**src/rtl/ex_stage.sv**
```systemverilog
// Execute stage: operand bypass select, add/li/ld issue, iterative shift-add multiply.
// Latency: add/li/ld 1 cycle; mul 16/BITS_PER_CYCLE busy cycles, then a one-cycle we_q.
// Backpressure: busy is high while multiplying; load is ignored until busy falls.
module ex_stage #(
    parameter int BITS_PER_CYCLE = 1
) (
    input  logic        CLK,
    input  logic        RSTN,
    input  logic        load,
    input  logic [15:0] ir,
    input  logic [15:0] rs1_data,
    input  logic [15:0] rs2_data,
    input  logic        fwd_sr1,
    input  logic        fwd_sr2,
    input  logic        fwd_sr1_dr,
    input  logic        fwd_sr2_dr,
    input  logic [15:0] load_data,
    output logic [15:0] result_q,
    output logic [2:0]  dr_q,
    output logic        we_q,
    output logic [15:0] mem_addr_q,
    output logic        mem_re_q,
    output logic        busy
);

    localparam int N = 16 / BITS_PER_CYCLE;
    localparam logic [4:0] CNT_LAST = 5'(N - 1);

    typedef enum logic {IDLE, MUL} state_t;

    state_t      state, state_d;
    logic [15:0] mcand, mcand_d;
    logic [15:0] mplier, mplier_d;
    logic [15:0] acc, acc_d;
    logic [4:0]  cnt, cnt_d;
    logic [15:0] result_d, mem_addr_d;
    logic [2:0]  dr_d;
    logic        we_d, mem_re_d, busy_d;

    logic [15:0] op_a, op_b, step_sum;
    logic        is_ld, is_add, is_mul, is_li;

    assign is_ld  = (ir[15:14] == 2'b00) && (ir[7:0] == 8'h01);
    assign is_add = (ir[15:14] == 2'b00) && (ir[4:0] == 5'b00010);
    assign is_mul = (ir[15:14] == 2'b00) && (ir[4:0] == 5'b00011);
    assign is_li  = (ir[15:14] == 2'b01) && (ir[10:8] == 3'b000);

    // Load-data bypass takes priority over the ALU-result bypass.
    always_comb begin
        op_a = fwd_sr1_dr ? load_data : (fwd_sr1 ? result_q : rs1_data);
        op_b = fwd_sr2_dr ? load_data : (fwd_sr2 ? result_q : rs2_data);
    end

    always_comb begin
        step_sum = acc;
        for (int i = 0; i < BITS_PER_CYCLE; i++) begin
            if (mplier[i]) begin
                step_sum = step_sum + (mcand << i);
            end
        end
    end

    always_comb begin
        state_d    = state;
        mcand_d    = mcand;
        mplier_d   = mplier;
        acc_d      = acc;
        cnt_d      = cnt;
        result_d   = result_q;
        dr_d       = dr_q;
        mem_addr_d = mem_addr_q;
        we_d       = 1'b0;
        mem_re_d   = 1'b0;
        busy_d     = busy;
        case (state)
            IDLE: begin
                if (load) begin
                    if (is_add) begin
                        result_d = op_a + op_b;
                        dr_d     = ir[13:11];
                        we_d     = 1'b1;
                    end else if (is_li) begin
                        result_d = {{8{ir[7]}}, ir[7:0]};
                        dr_d     = ir[13:11];
                        we_d     = 1'b1;
                    end else if (is_ld) begin
                        mem_addr_d = op_a;
                        mem_re_d   = 1'b1;
                        dr_d       = ir[13:11];
                    end else if (is_mul) begin
                        mcand_d  = op_a;
                        mplier_d = op_b;
                        acc_d    = 16'h0000;
                        cnt_d    = 5'd0;
                        busy_d   = 1'b1;
                        dr_d     = ir[13:11];
                        state_d  = MUL;
                    end
                end
            end
            MUL: begin
                acc_d    = step_sum;
                mcand_d  = mcand << BITS_PER_CYCLE;
                mplier_d = mplier >> BITS_PER_CYCLE;
                cnt_d    = cnt + 5'd1;
                if (cnt == CNT_LAST) begin
                    result_d = step_sum;
                    we_d     = 1'b1;
                    busy_d   = 1'b0;
                    state_d  = IDLE;
                end
            end
            default: state_d = IDLE;
        endcase
    end

    always_ff @(posedge CLK or negedge RSTN) begin
        if (!RSTN) begin
            state      <= IDLE;
            mcand      <= 16'h0000;
            mplier     <= 16'h0000;
            acc        <= 16'h0000;
            cnt        <= 5'd0;
            result_q   <= 16'h0000;
            dr_q       <= 3'd0;
            we_q       <= 1'b0;
            mem_addr_q <= 16'h0000;
            mem_re_q   <= 1'b0;
            busy       <= 1'b0;
        end else begin
            state      <= state_d;
            mcand      <= mcand_d;
            mplier     <= mplier_d;
            acc        <= acc_d;
            cnt        <= cnt_d;
            result_q   <= result_d;
            dr_q       <= dr_d;
            we_q       <= we_d;
            mem_addr_q <= mem_addr_d;
            mem_re_q   <= mem_re_d;
            busy       <= busy_d;
        end
    end

endmodule

```
**config.mk**
```make
export PLATFORM = asap7
export DESIGN_NAME = ex_stage
export DESIGN_NICKNAME = d
export VERILOG_FILES = /design/src/rtl/ex_stage.sv
export SDC_FILE = /design/constraint.sdc
export NUM_CORES = 1
export LEC_CHECK = 0
export ABC_AREA = 1
export BUFFER_PORTS_ARGS = -buffer_cell BUFx2_ASAP7_75t_R
export CORE_MARGIN = 1
export CORE_UTILIZATION = 30
export CORNER = BC
export DETAILED_ROUTE_END_ITERATION = 10
export SETUP_SLACK_MARGIN = 5.0
export SYNTH_ARGS = -nofsm -noshare
export SYNTH_HDL_FRONTEND = slang
export SYNTH_SLANG_ARGS = --single-unit
```
**constraint.sdc**
```tcl
# times in ps, capacitances in fF
create_clock -name CLK -period 450 [get_ports CLK]
set_input_delay 67.5 -clock CLK [delete_from_list [all_inputs] [get_ports CLK]]
set_output_delay 67.5 -clock CLK [all_outputs]
set_load 5 [all_outputs]
```
# After elaboration in Yosys (flattened, before gate mapping)

Index checks and enable logic that the tools add are counted.
Widths: inputs -> output; s select.

Register bits after elaboration: 92
Word-level logic and storage cells: 103
Input port bits: 71
Output and inout port bits: 38

Muxes and demuxes: 62
Bitwise gates (word level): 3
Reduce and logical (&&, ||, !) cells: 12
Add/sub/neg operators: 3
Equal/unequal tests: 12

Operators by type and width:

| cell                | count |
|---|---|
| $mux 16             | 24 |
| $pmux 16 s2         | 4 |
| $add 16x16->16      | 2 |
| $mux 5              | 5 |
| $mux 1              | 21 |
| $mux 3              | 4 |
| $eq 5x2->1 const B  | 2 |
| $ne 2x2->1 const B  | 5 |
| $pmux 5 s2          | 1 |
| $reduce_and 5->1    | 2 |
| $eq 8x1->1 const B  | 1 |
| $pmux 1 s2          | 3 |
| $reduce_and 3->1    | 2 |
| $reduce_and 6->1    | 1 |
| $add 5x1->5 const B | 1 |
| $eq 5x4->1 const B  | 1 |
| $logic_and 1x1->1   | 4 |
| $reduce_bool 4->1   | 1 |
| $logic_not 3->1     | 1 |
| $ne 3x3->1 const B  | 1 |
| $not 1->1           | 3 |
| $eq 2x1->1 const B  | 1 |
| $logic_not 2->1     | 1 |
| $ne 2x1->1 const B  | 1 |

# Depth between registers and ports, before layout

Gate-level depths: netlist of the first run.

Depth after elaboration: 8
Mapped depth: 17

# Worst setup path before layout of the first run

Ideal clock, no wire load.

Kind: input to register
Start point: input fwd_sr1
End point: register result_q[10]
Arrival time: 283.0 ps
Library setup time: 14.9 ps
Path slack: 152.0 ps
Stages on the path: 17
Required time: 435.1 ps
Cells stage by stage: BUFx6f INVx8 BUFx12f AOI21x1 AOI21x1 NAND2x1 INVx1 FAx1 AOI21x1 NAND2x1 NAND2x1 NAND2x1 OAI21x1 AND2x2 OAI21x1 NAND2x1 AOI21x1

Longest elaborated chain between the ends: 6

RTL lines:

| what                   | line | source |
|---|---|---|
| start: declaration     | 13   | `input logic fwd_sr1,` |
| $mux 16 (2 in a row)   | 50   | `op_a = fwd_sr1_dr ? load_data : (fwd_sr1 ? result_q : rs1_data);` |
| $add 16x16->16         | 79   | `result_d = op_a + op_b;` |
| $mux 16                | 78   | `if (is_add) begin` |
| $mux 16                | 77   | `if (load) begin` |
| $pmux 16 s2            | 75   | `case (state)` |
| end signal: assignment | 136  | `result_q <= result_d;` |
| end: declaration       | 18   | `output logic [15:0] result_q,` |

No other way between the ends. The select of a mux whose other input is x is not followed.
A chain may end at the register's enable or synchronous reset.

# Worst setup path after layout of the first run

Start point: register state
End point: register mcand[15]

Longest elaborated chain between the ends: 3

RTL lines:

| what                              | line | source |
|---|---|---|
| start: declaration                | 31   | `state_t state, state_d;` |
| start signal: assignment          | 131  | `state <= state_d;` |
| $not 1->1 (no source line)        | n/a  |  |
| $ne 2x2->1 (no source line)       | n/a  |  |
| $reduce_and 5->1 (no source line) | n/a  |  |
| end signal: assignment            | 132  | `mcand <= mcand_d;` |
| end: declaration                  | 32   | `logic [15:0] mcand, mcand_d;` |

Parallel ways exist; a longest one is shown, timed or not.

==> results.py, run 1 <==
metrics = {
    "status": {
        "outcome": "finished, final reports clean",
    },
    "sta": {
        "fin_hold_ws_ps": 26.9,
        "final-hold-violation-count": 0,
        "final.period_utilization_pct": 74.1,
        "slew-limit-headroom_pct": 42.2,
        "finalClockSkew_ps": 3.96,
        "final.setup.tns_ps": 0,
        "fin_crit_ps": 333,
        "slew_violations": 0,
        "fmax_ghz": 3.00,
        "setup_ws_ps": 117,
        "grt_setup_unrepaired": "no",
        "tightest_slew_ps": 185,
        "setup_viol": 0,
    },
    "global_routing": {
        "grt_pass1_wl_um": 4400,
        "grt_usage_pct": 7.23,
        "grt_pass1_vias": 8009,
        "use_m4_pct": 1.95,
        "grtUsagem3_pct": 14.5,
        "m2_usage_pct": 17.5,
        "grt_overflow": 0,
        "busiest_layer": "M2",
        "grt_max_degree": 52,
    },
    "power": {
        "combPwrFrac_pct": 57.3,
        "p_clk_share_pct": 12.3,
        "swShare_pct": 47.0,
        "power.total_mw": 1.52,
        "power.switching_mw": 0.713,
        "peakVddDrop_mv": 2.33,
        "internal-power_mw": 0.805,
        "cellPowerDensity_nw_per_um2": 11600,
        "power_leakage_nw": 67.4,
        "p_seq_share_pct": 30.3,
    },
    "synth": {
        "synth.distinct_cells": 43,
        "synth-async-reset-ratio_pct": 100,
        "synthTopCellsByArea": "DFFASRHQNx1 30%, AOI21x1 10%, NOR2x1 8.2%",
        "yosysTopAreaCell": "DFFASRHQNx1",
        "yosysSeqAreaShare_pct": 29.7,
        "ys_warn_count": 1,
        "synth_most_common_cell": "INVx1",
        "yosys_register_bits": 92,
        "syn_inst": 951,
        "yosysTopAreaCellShare_pct": 29.7,
        "yosys-top-cells-count": "149 x INVx1, 110 x NOR2x1, 105 x AOI21x1",
        "post_synth.cell_area_avg_um2": 0.123,
        "synthFlopType": "DFFASRHQNx1",
        "syn_area_um2": 117,
    },
    "cells_and_area": {
        "antennaDiodeCount": 0,
        "layout-area-overhead-vs-synth_pct": 11.7,
        "final_util_pct": 34.2,
        "layout.nets": 1198,
        "drive_gt1_share_pct": 23.4,
    },
    "critical_path": {
        "critPathSlowestCell": "INVx1",
        "crit_buf_inv": 5,
        "slowest_delay_ps": 63,
        "arrival_ps": 381,
        "rrSetupSlack_ps": 117,
        "crit_top_cell": "BUFx3",
        "critPathTopFamily": "buffers and inverters",
        "r2r_cells": 8,
        "path_cells": "BUFx3, INVx1, BUFx3, NOR2x1, BUFx3, INVx1, NOR2x1, AO221x1",
        "cp-end-kind": "flop",
        "required_ps": 497,
        "worstPathMaxFanout": 43,
        "r2r_start": "state$_DFF_PN0_",
        "path_class": "reg -> reg",
        "startpoint_type": "flop",
        "reg2reg_to": "mcand[15]$_DFFE_PN0P_",
    },
    "detailed_routing": {
        "viasPerCell": 6.93,
        "drt-pass1-iter-count": 3,
        "wl_per_cell_um": 2.21,
        "postRouteAntennaNets": 0,
        "drt_iter0_markers": 152,
        "vias": 8832,
        "drc": 0,
        "wirelength_um": 2820,
    },
    "min_path": {
        "worstHoldStart": "ir[12]",
        "hp-class": "in -> reg",
        "min_path_cells": 2,
        "worstHoldEndpoint": "dr_q[1]$_DFFE_PN0P_",
    },
    "flow_run": {
        "cap_violations": 0,
    },
    "die": {
        "die_y_um": 21.8,
        "coreArea_um2": 383,
        "start_util_pct": 30.6,
        "dieArea_um2": 474,
        "io_pins": 109,
        "fp-row-count": 72,
        "chipWidth_um": 21.8,
    },
    "clock_tree": {
        "cts_tree": "built",
        "clock_sinks": 92,
        "cts_resized": 0,
        "root_buffer": "BUFx4",
        "clockBufferDepth": 2,
        "cts_hold_buf": 0,
        "cts_inserted_buffers": 9,
        "h-tree-depth": 3,
        "postCtsSetupBuffers": 0,
        "clk_latency_ps": 52,
        "cts.clk_slew.worst_paths_ps": 23,
    },
    "placed_design": {
        "gp_congestion": 0.580,
        "pre_cts_ws_ps": 95.4,
        "dpl.hpwl_um": 2240,
        "portBuffers": 108,
    },
}
-- power by group through the flow --
stage | logic [mW] | clock network, mW | registers (mW)
2_1_floorplan | 0.782 | 0 | 0.442
3_3_place_gp | 0.866 | 0 | 0.468
3_5_place_dp | 0.871 | 0 | 0.468
4_1_cts | 0.873 | 0.190 | 0.461
5_1_grt | 0.913 | 0.199 | 0.467
6_report | 0.871 | 0.187 | 0.460
-- layer usage --
metal / wire [um] / part of all wire (%)
M2: 1160 / 41
M3: 1380 / 49
M4: 234 / 8.3
M5: 48 / 1.7
M6: 0 / 0
M7: 0 / 0
-- placed cells by master (no fill, tap or decap), types with 9 or more instances in the layout --
cell type / n
INVx1: 149
NOR2x1: 110
BUFx2: 108
AOI21x1: 105
DFFASRHQNx1: 92
TIEHIx1: 92
AO21x1: 87
NAND2x1: 86
OAI21x1: 56
OA21x2: 37
AND2x2: 30
XOR2x2: 30
AND3x1: 25
AO22x1: 25
XNOR2x2: 18
AO221x1: 11
NAND3x1: 9
BUFx4: 9
-- kinds of logic (layout without fill, tap and decap cells) --
family	count (synthesis)	after routing	synth area share [%]
buffers and inverters	196	284	10.2
DFF	92	92	29.7
other	1	92	0.0373
xor gates and xnor gates	49	49	6.71
and+or+nand+nor	275	275	21.4
AOI/OAI and AO/OA	334	334	31.3
adders and majority gates	4	4	0.571
-- state kept, by name, indices dropped and copies added (netlist names) --
| signal | flops |
|---|---|
| busy | 1 |
| mplier | 16 |
| state | 1 |
| we_q | 1 |
| mem_re_q | 1 |
| mcand | 16 |
| mem_addr_q | 16 |
| dr_q | 3 |
| cnt | 5 |
| acc | 16 |
| result_q | 16 |
-- worst max path at each step --
stage / slack, ps / end / start / cells after the start
floorplan: 152 / result_q[10]$_DFFE_PN0P_ / fwd_sr1 / 17
global placement: 98 / result_q[10]$_DFFE_PN0P_ / fwd_sr1_dr / 16
detailed placement: 95 / result_q[10]$_DFFE_PN0P_ / fwd_sr1 / 16
CTS: 113 / mcand[15]$_DFFE_PN0P_ / state$_DFF_PN0_ / 8
global route: 103 / mcand[15]$_DFFE_PN0P_ / state$_DFF_PN0_ / 8
finish: 117 / mcand[15]$_DFFE_PN0P_ / state$_DFF_PN0_ / 8
-- stage by stage --
stage          cell area (um2)  cells
2_1_floorplan              121   1042
3_3_place_gp               129   1258
3_5_place_dp               129   1258
4_1_cts                    131   1274
5_1_grt                    131   1274
6_report                   131   1274
-- layout make-up --
class                   count  area [um2]
well taps                 144        4.20
flip-flops and latches     92        34.9
clock buffers               9       0.919
repair buffers            112        8.28
multi-input cells         662        70.5
clock inverters             7        1.11
fillers                  1908         252
tie cells                  92        4.02
inverters                 156        7.30
Power figures use the tool's default switching activity.
==> run 2: changes to the inputs <==
Clock period 450 ps to 270 ps, I/O delays scaled along.
==> run 2 against run 1 <==
Sequential share of layout area fell by 2.0 points. Non-clock buffer count is 108 higher. Clock skew is 0.22 ps lower. Final cell count grew 8.4%. Via count increased by 5.0%. First-iteration DRC count down 18%. Power rose by 74%. Combinational power increased by 80%. Register-to-register slack got worse by 100 ps.
==> results.py, run 2 (synthesis gave the netlist of run 1 again) <==
metrics = {
    "power": {
        "combPwrFrac_pct": 59.4,
        "p_clk_share_pct": 12.1,
        "power_leakage_nw": 76.3,
        "p_seq_share_pct": 28.5,
        "cellPowerDensity_nw_per_um2": 18700,
        "power.switching_mw": 1.19,
        "swShare_pct": 45.2,
        "internal-power_mw": 1.45,
        "peakVddDrop_mv": 3.74,
    },
    "die": {
        "coreArea_um2": 383,
        "fp-row-count": 72,
        "dieArea_um2": 474,
        "io_pins": 109,
        "start_util_pct": 30.6,
        "chipWidth_um": 21.8,
        "die_y_um": 21.8,
    },
    "critical_path": {
        "arrival_ps": 294,
        "required_ps": 308,
        "cp-end-kind": "flop",
        "r2r_cells": 12,
        "path_cells": "NOR2x1, INVx1, AOI21x1, NAND2x2, INVx1, AOI21x1, OAI21x1, AO21x1, AND2x2, OAI21x1, NAND2x1, AOI21x1",
        "critPathSlowestCell": "DFFASRHQNx1",
        "crit_buf_inv": 2,
        "crit_top_cell": "AOI21x1",
        "reg2reg_to": "result_q[9]$_DFFE_PN0P_",
        "worstPathMaxFanout": 5,
        "rrSetupSlack_ps": 14,
        "path_class": "reg -> reg",
        "crit_start": "result_q[2]$_DFFE_PN0P_",
        "startpoint_type": "flop",
        "r2r_start": "result_q[2]$_DFFE_PN0P_",
        "slowest_delay_ps": 61,
        "critPathTopFamily": "compound AO/OA/AOI/OAI gates",
    },
    "placed_design": {
        "dpl.hpwl_um": 2390,
        "gp_congestion": 0.607,
        "dp_cells": 1358,
        "portBuffers": 108,
        "placed_area_um2": 139,
    },
    "status": {
        "outcome": "finished, final reports clean",
    },
    "global_routing": {
        "grt_pass1_wl_um": 4580,
        "grt_overflow": 0,
        "grt_usage_pct": 7.56,
        "grt_max_degree": 48,
        "grt_pass1_vias": 8772,
    },
    "detailed_routing": {
        "drt_iter0_markers": 124,
        "drc": 0,
        "viasPerCell": 6.72,
        "drt-pass1-iter-count": 4,
        "wl_per_cell_um": 2.15,
        "postRouteAntennaNets": 0,
        "vias": 9274,
        "wirelength_um": 2960,
    },
    "sta": {
        "slew-limit-headroom_pct": 68.3,
        "fin_crit_ps": 256,
        "finalClockSkew_ps": 3.74,
        "fmax_ghz": 3.91,
        "grt_setup_unrepaired": "yes",
        "slew_violations": 0,
        "tightest_slew_ps": 101,
        "fin_hold_ws_ps": 10.3,
        "final-hold-violation-count": 0,
        "final.period_utilization_pct": 94.8,
        "setup_viol": 0,
    },
    "clock_tree": {
        "root_buffer": "BUFx4",
        "cts.clk_slew.worst_paths_ps": 23,
        "cts_inserted_buffers": 9,
        "clockBufferDepth": 2,
        "cts_tree": "built",
        "clock_sinks": 92,
        "clk_latency_ps": 51,
        "h-tree-depth": 3,
    },
    "cells_and_area": {
        "fin_area_um2": 142,
        "antennaDiodeCount": 0,
        "final_cell_mix": "148 x INVx1, 112 x BUFx2, 110 x NOR2x1",
        "fin_cells": 1381,
        "final_common_cell": "INVx1",
        "layout.nets": 1306,
        "layout-area-overhead-vs-synth_pct": 20.6,
        "drive_gt1_share_pct": 30.1,
    },
    "min_path": {
        "worstHoldEndpoint": "mem_re_q$_DFF_PN0_",
        "hp-class": "in -> reg",
        "min_path_cells": 3,
        "worstHoldStart": "ir[5]",
    },
    "flow_run": {
        "cap_violations": 0,
    },
}
## run 2: cell types whose count changed in the layout (fill, tap and decap cells not counted), sizes merged
cell	change
INV	-3
BUF	+110
## run 2: layout make-up
class                   count  area (um2)
repair buffers            220        18.7
tie cells                  92        4.02
multi-input cells         662        70.5
fillers                  1941         242
clock buffers              11        1.27
clock inverters             4       0.598
inverters                 156        7.52
flip-flops and latches     92        34.9
well taps                 144        4.20
## run 2: routing by layer
metal / routed length [um] / part of all wire [%] / vias up / track usage, %
M1: - / - / 3575 / -
M2: 1130 / 38 / 5147 / 17.1
M3: 1520 / 51 / 476 / 15.9
M4: 231 / 7.8 / 76 / 1.58
M5: 85 / 2.9 / 0 / 1.97
M6: 0 / 0 / 0 / 0
M7: 0 / 0 / - / 0
## run 2: stage by stage
| stage | total power [mW] | worst slack [ps] | utilization, % | TNS [ps] |
|---|---|---|---|---|
| floorplan | 2.04 | 1.23 | - | 0 |
| global placement | 2.32 | -13.6 | 36.3 | -98.1 |
| detailed placement | 2.33 | -15.8 | 36.3 | -114 |
| CTS | 2.64 | 7.47 | 36.8 | 0 |
| global route | 2.74 | 4.25 | 37.0 | 0 |
| finish | 2.65 | 13.9 | 37.0 | 0 |
## run 2: what timing repair did
action,in CTS,in global routing
setup buffers,0,4
hold endpoints to repair,3,1
hold buffers,3,1
endpoints found under the setup margin,0,5
gates resized for setup,0,1
## run 2: worst max path at each step
stage | to | slack [ps] | depth (start not counted)
2_1_floorplan | result_q[10]$_DFFE_PN0P_ | 1 | 17
3_3_place_gp | result_q[10]$_DFFE_PN0P_ | -14 | 16
3_5_place_dp | result_q[10]$_DFFE_PN0P_ | -16 | 16
4_1_cts | result_q[10]$_DFFE_PN0P_ | 7 | 15
5_1_grt | result_q[10]$_DFFE_PN0P_ | 4 | 15
6_report | result_q[9]$_DFFE_PN0P_ | 14 | 12
## run 2: tightest hold or removal path, delay by kind of cell
| family | cells | cell delay, ps |
|---|---|---|
| buf+inv | 2 | 18 |
| simple gates | 1 | 17 |
## run 2: power by group through the flow
| stage | clock network [mW] | logic (mW) | registers [mW] |
|---|---|---|---|
| global route | 0.340 | 1.64 | 0.763 |
| global placement | 0 | 1.55 | 0.765 |
| CTS | 0.325 | 1.57 | 0.754 |
| detailed placement | 0 | 1.56 | 0.767 |
| finish | 0.321 | 1.57 | 0.754 |
| floorplan | 0 | 1.31 | 0.737 |
==> run 3: changes to the inputs <==
Settings changed: PLACE_DENSITY from default to 0.46.
==> run 3 against run 2 <==
Global-route usage up 0.55 points. Combinational power about the same. Sequential power about the same. Clock power up 5%. Setup slack worse by 3.8 ps. Via count up 0.49%. Design area up 0.51%. Clock-buffer cell count unchanged. Hold slack worse by 7.4 ps. First-iteration DRC count up 35%. Core utilization up 0.19 points. Critical endpoint is now result_q[10]$_DFFE_PN0P_. Largest cell class unchanged. Largest power group unchanged. Highest routed layer unchanged.
==> results.py, run 3 (synthesis gave the netlist of run 1 again) <==
metrics = {
    "sta": {
        "fin_hold_ws_ps": 2.83,
        "setup_viol": 0,
        "grt_setup_unrepaired": "yes",
        "slew_violations": 0,
        "slew-limit-headroom_pct": 64.0,
        "finalClockSkew_ps": 4.61,
        "fmax_ghz": 3.85,
        "final.period_utilization_pct": 96.2,
        "tightest_slew_ps": 115,
        "fin_crit_ps": 260,
        "setup_ws_ps": 10.2,
        "final-hold-violation-count": 0,
    },
    "die": {
        "dieArea_um2": 474,
        "chipWidth_um": 21.8,
        "fp-row-count": 72,
        "die_y_um": 21.8,
        "start_util_pct": 30.6,
        "io_pins": 109,
        "coreArea_um2": 383,
    },
    "global_routing": {
        "grt_overflow": 0,
        "grt_usage_pct": 8.11,
        "grt_pass1_vias": 8546,
        "grt_pass1_wl_um": 4800,
        "grt_max_degree": 47,
    },
    "critical_path": {
        "crit_end": "result_q[10]$_DFFE_PN0P_",
        "r2r_cells": 15,
        "required_ps": 310,
        "worstPathMaxFanout": 4,
        "rrSetupSlack_ps": 10,
        "arrival_ps": 300,
        "reg2reg_to": "result_q[10]$_DFFE_PN0P_",
        "path_class": "reg -> reg",
        "r2r_start": "result_q[0]$_DFFE_PN0P_",
        "startpoint_type": "flop",
        "crit_start": "result_q[0]$_DFFE_PN0P_",
        "cp-end-kind": "flop",
    },
    "detailed_routing": {
        "wl_per_cell_um": 2.27,
        "drt_iter0_markers": 168,
        "vias": 9319,
        "drt-pass1-iter-count": 4,
        "viasPerCell": 6.72,
        "wirelength_um": 3150,
        "postRouteAntennaNets": 0,
        "drc": 0,
    },
    "clock_tree": {
        "clock_sinks": 92,
        "cts_tree": "built",
        "cts_inserted_buffers": 9,
        "root_buffer": "BUFx4",
        "clockBufferDepth": 2,
        "clk_latency_ps": 53,
        "cts.clk_slew.worst_paths_ps": 24,
        "h-tree-depth": 3,
    },
    "cells_and_area": {
        "antennaDiodeCount": 0,
        "fin_cells": 1386,
        "layout-area-overhead-vs-synth_pct": 21.3,
        "final_cell_mix": "148 x INVx1, 113 x BUFx2, 110 x NOR2x1",
        "seq_area_um2": 34.9,
        "final_common_cell": "INVx1",
        "multi_input_area_um2": 70.5,
        "layout.nets": 1310,
        "n_fill_cell": 2034,
        "final_util_pct": 37.1,
        "drive_gt1_share_pct": 30.4,
    },
    "power": {
        "power_leakage_nw": 77.1,
        "cellPowerDensity_nw_per_um2": 18700,
        "power.total_mw": 2.67,
        "peakVddDrop_mv": 3.61,
    },
    "placed_design": {
        "dp_cells": 1365,
        "pre_cts_ws_ps": -16.5,
        "dpl.hpwl_um": 2580,
        "portBuffers": 108,
        "gp_congestion": 0.587,
    },
    "status": {
        "outcome": "finished, final reports clean",
    },
    "flow_run": {
        "cap_violations": 0,
    },
    "min_path": {
        "hp-class": "in -> async",
    },
}
-- run 3: worst max-delay path: stages, from the launching register on --
cell,delay [ps]
DFFASRHQNx1,45
INVx2,13
NAND2x1,12
AOI21x1,12
NAND2x1,14
INVx1,11
FAx1,23
AOI21x1,17
NAND2x1,17
NAND2x1,9
NAND2x1,15
OAI21x1,11
AND2x2,17
OAI21x1,9
NAND2x1,8
AOI21x1,10
-- run 3: worst min path at each step --
stage,from,cells after the start,endpoint
after global placement,result_q[6]$_DFFE_PN0P_,1,result_q[6]$_DFFE_PN0P_
after global routing,RSTN,2,cnt[1]$_DFFE_PN0P_
after detailed placement,result_q[6]$_DFFE_PN0P_,1,result_q[6]$_DFFE_PN0P_
after CTS,RSTN,2,cnt[1]$_DFFE_PN0P_
after floorplan,RSTN,0,acc[0]$_DFFE_PN0P_
final,RSTN,2,cnt[1]$_DFFE_PN0P_
-- run 3: repair_timing --
action,4_1_cts,5_1_grt
endpoints found under the setup margin,1,2
cloned,0,0
pin swaps,0,3
hold buffers,4,0
setup buffers,0,1
resized for setup,1,0
hold endpoints to repair,19,0
-- run 3: power breakdown --
part | internal [mW] | switching, mW | total [mW] | leakage (nW)
Sequential | 0.619 | 0.135 | 0.755 | 9.89
Clock | 0.125 | 0.211 | 0.336 | 1.37
Combinational | 0.710 | 0.867 | 1.58 | 65.8
-- run 3: routing by layer --
| metal | share of wire (%) | track usage [%] | vias up | routed length, um |
|---|---|---|---|---|
| M1 | - | - | 3583 | - |
| M2 | 45 | 20.0 | 5247 | 1400 |
| M3 | 47 | 15.8 | 414 | 1490 |
| M4 | 6.2 | 2.03 | 75 | 196 |
| M5 | 2.1 | 1.72 | 0 | 66 |
| M6 | 0 | 0 | 0 | 0 |
| M7 | 0 | 0 | - | 0 |
-- run 3: metrics by stage --
step	TNS, ps	instance area, um2
2_1_floorplan	0	122
3_3_place_gp	-78.7	140
3_5_place_dp	-107	140
4_1_cts	0	142
5_1_grt	-1.91	142
6_report	0	142
-- run 3: cell type report --
class | count | share of cell area (%)
inverter | 156 | 5.29
multi-input combinational | 662 | 49.5
sequential | 92 | 24.5
timing repair buffer | 224 | 13.6
tie | 92 | 2.83
clock buffer | 11 | 0.860
tap | 144 | 2.95
clock inverter | 5 | 0.512
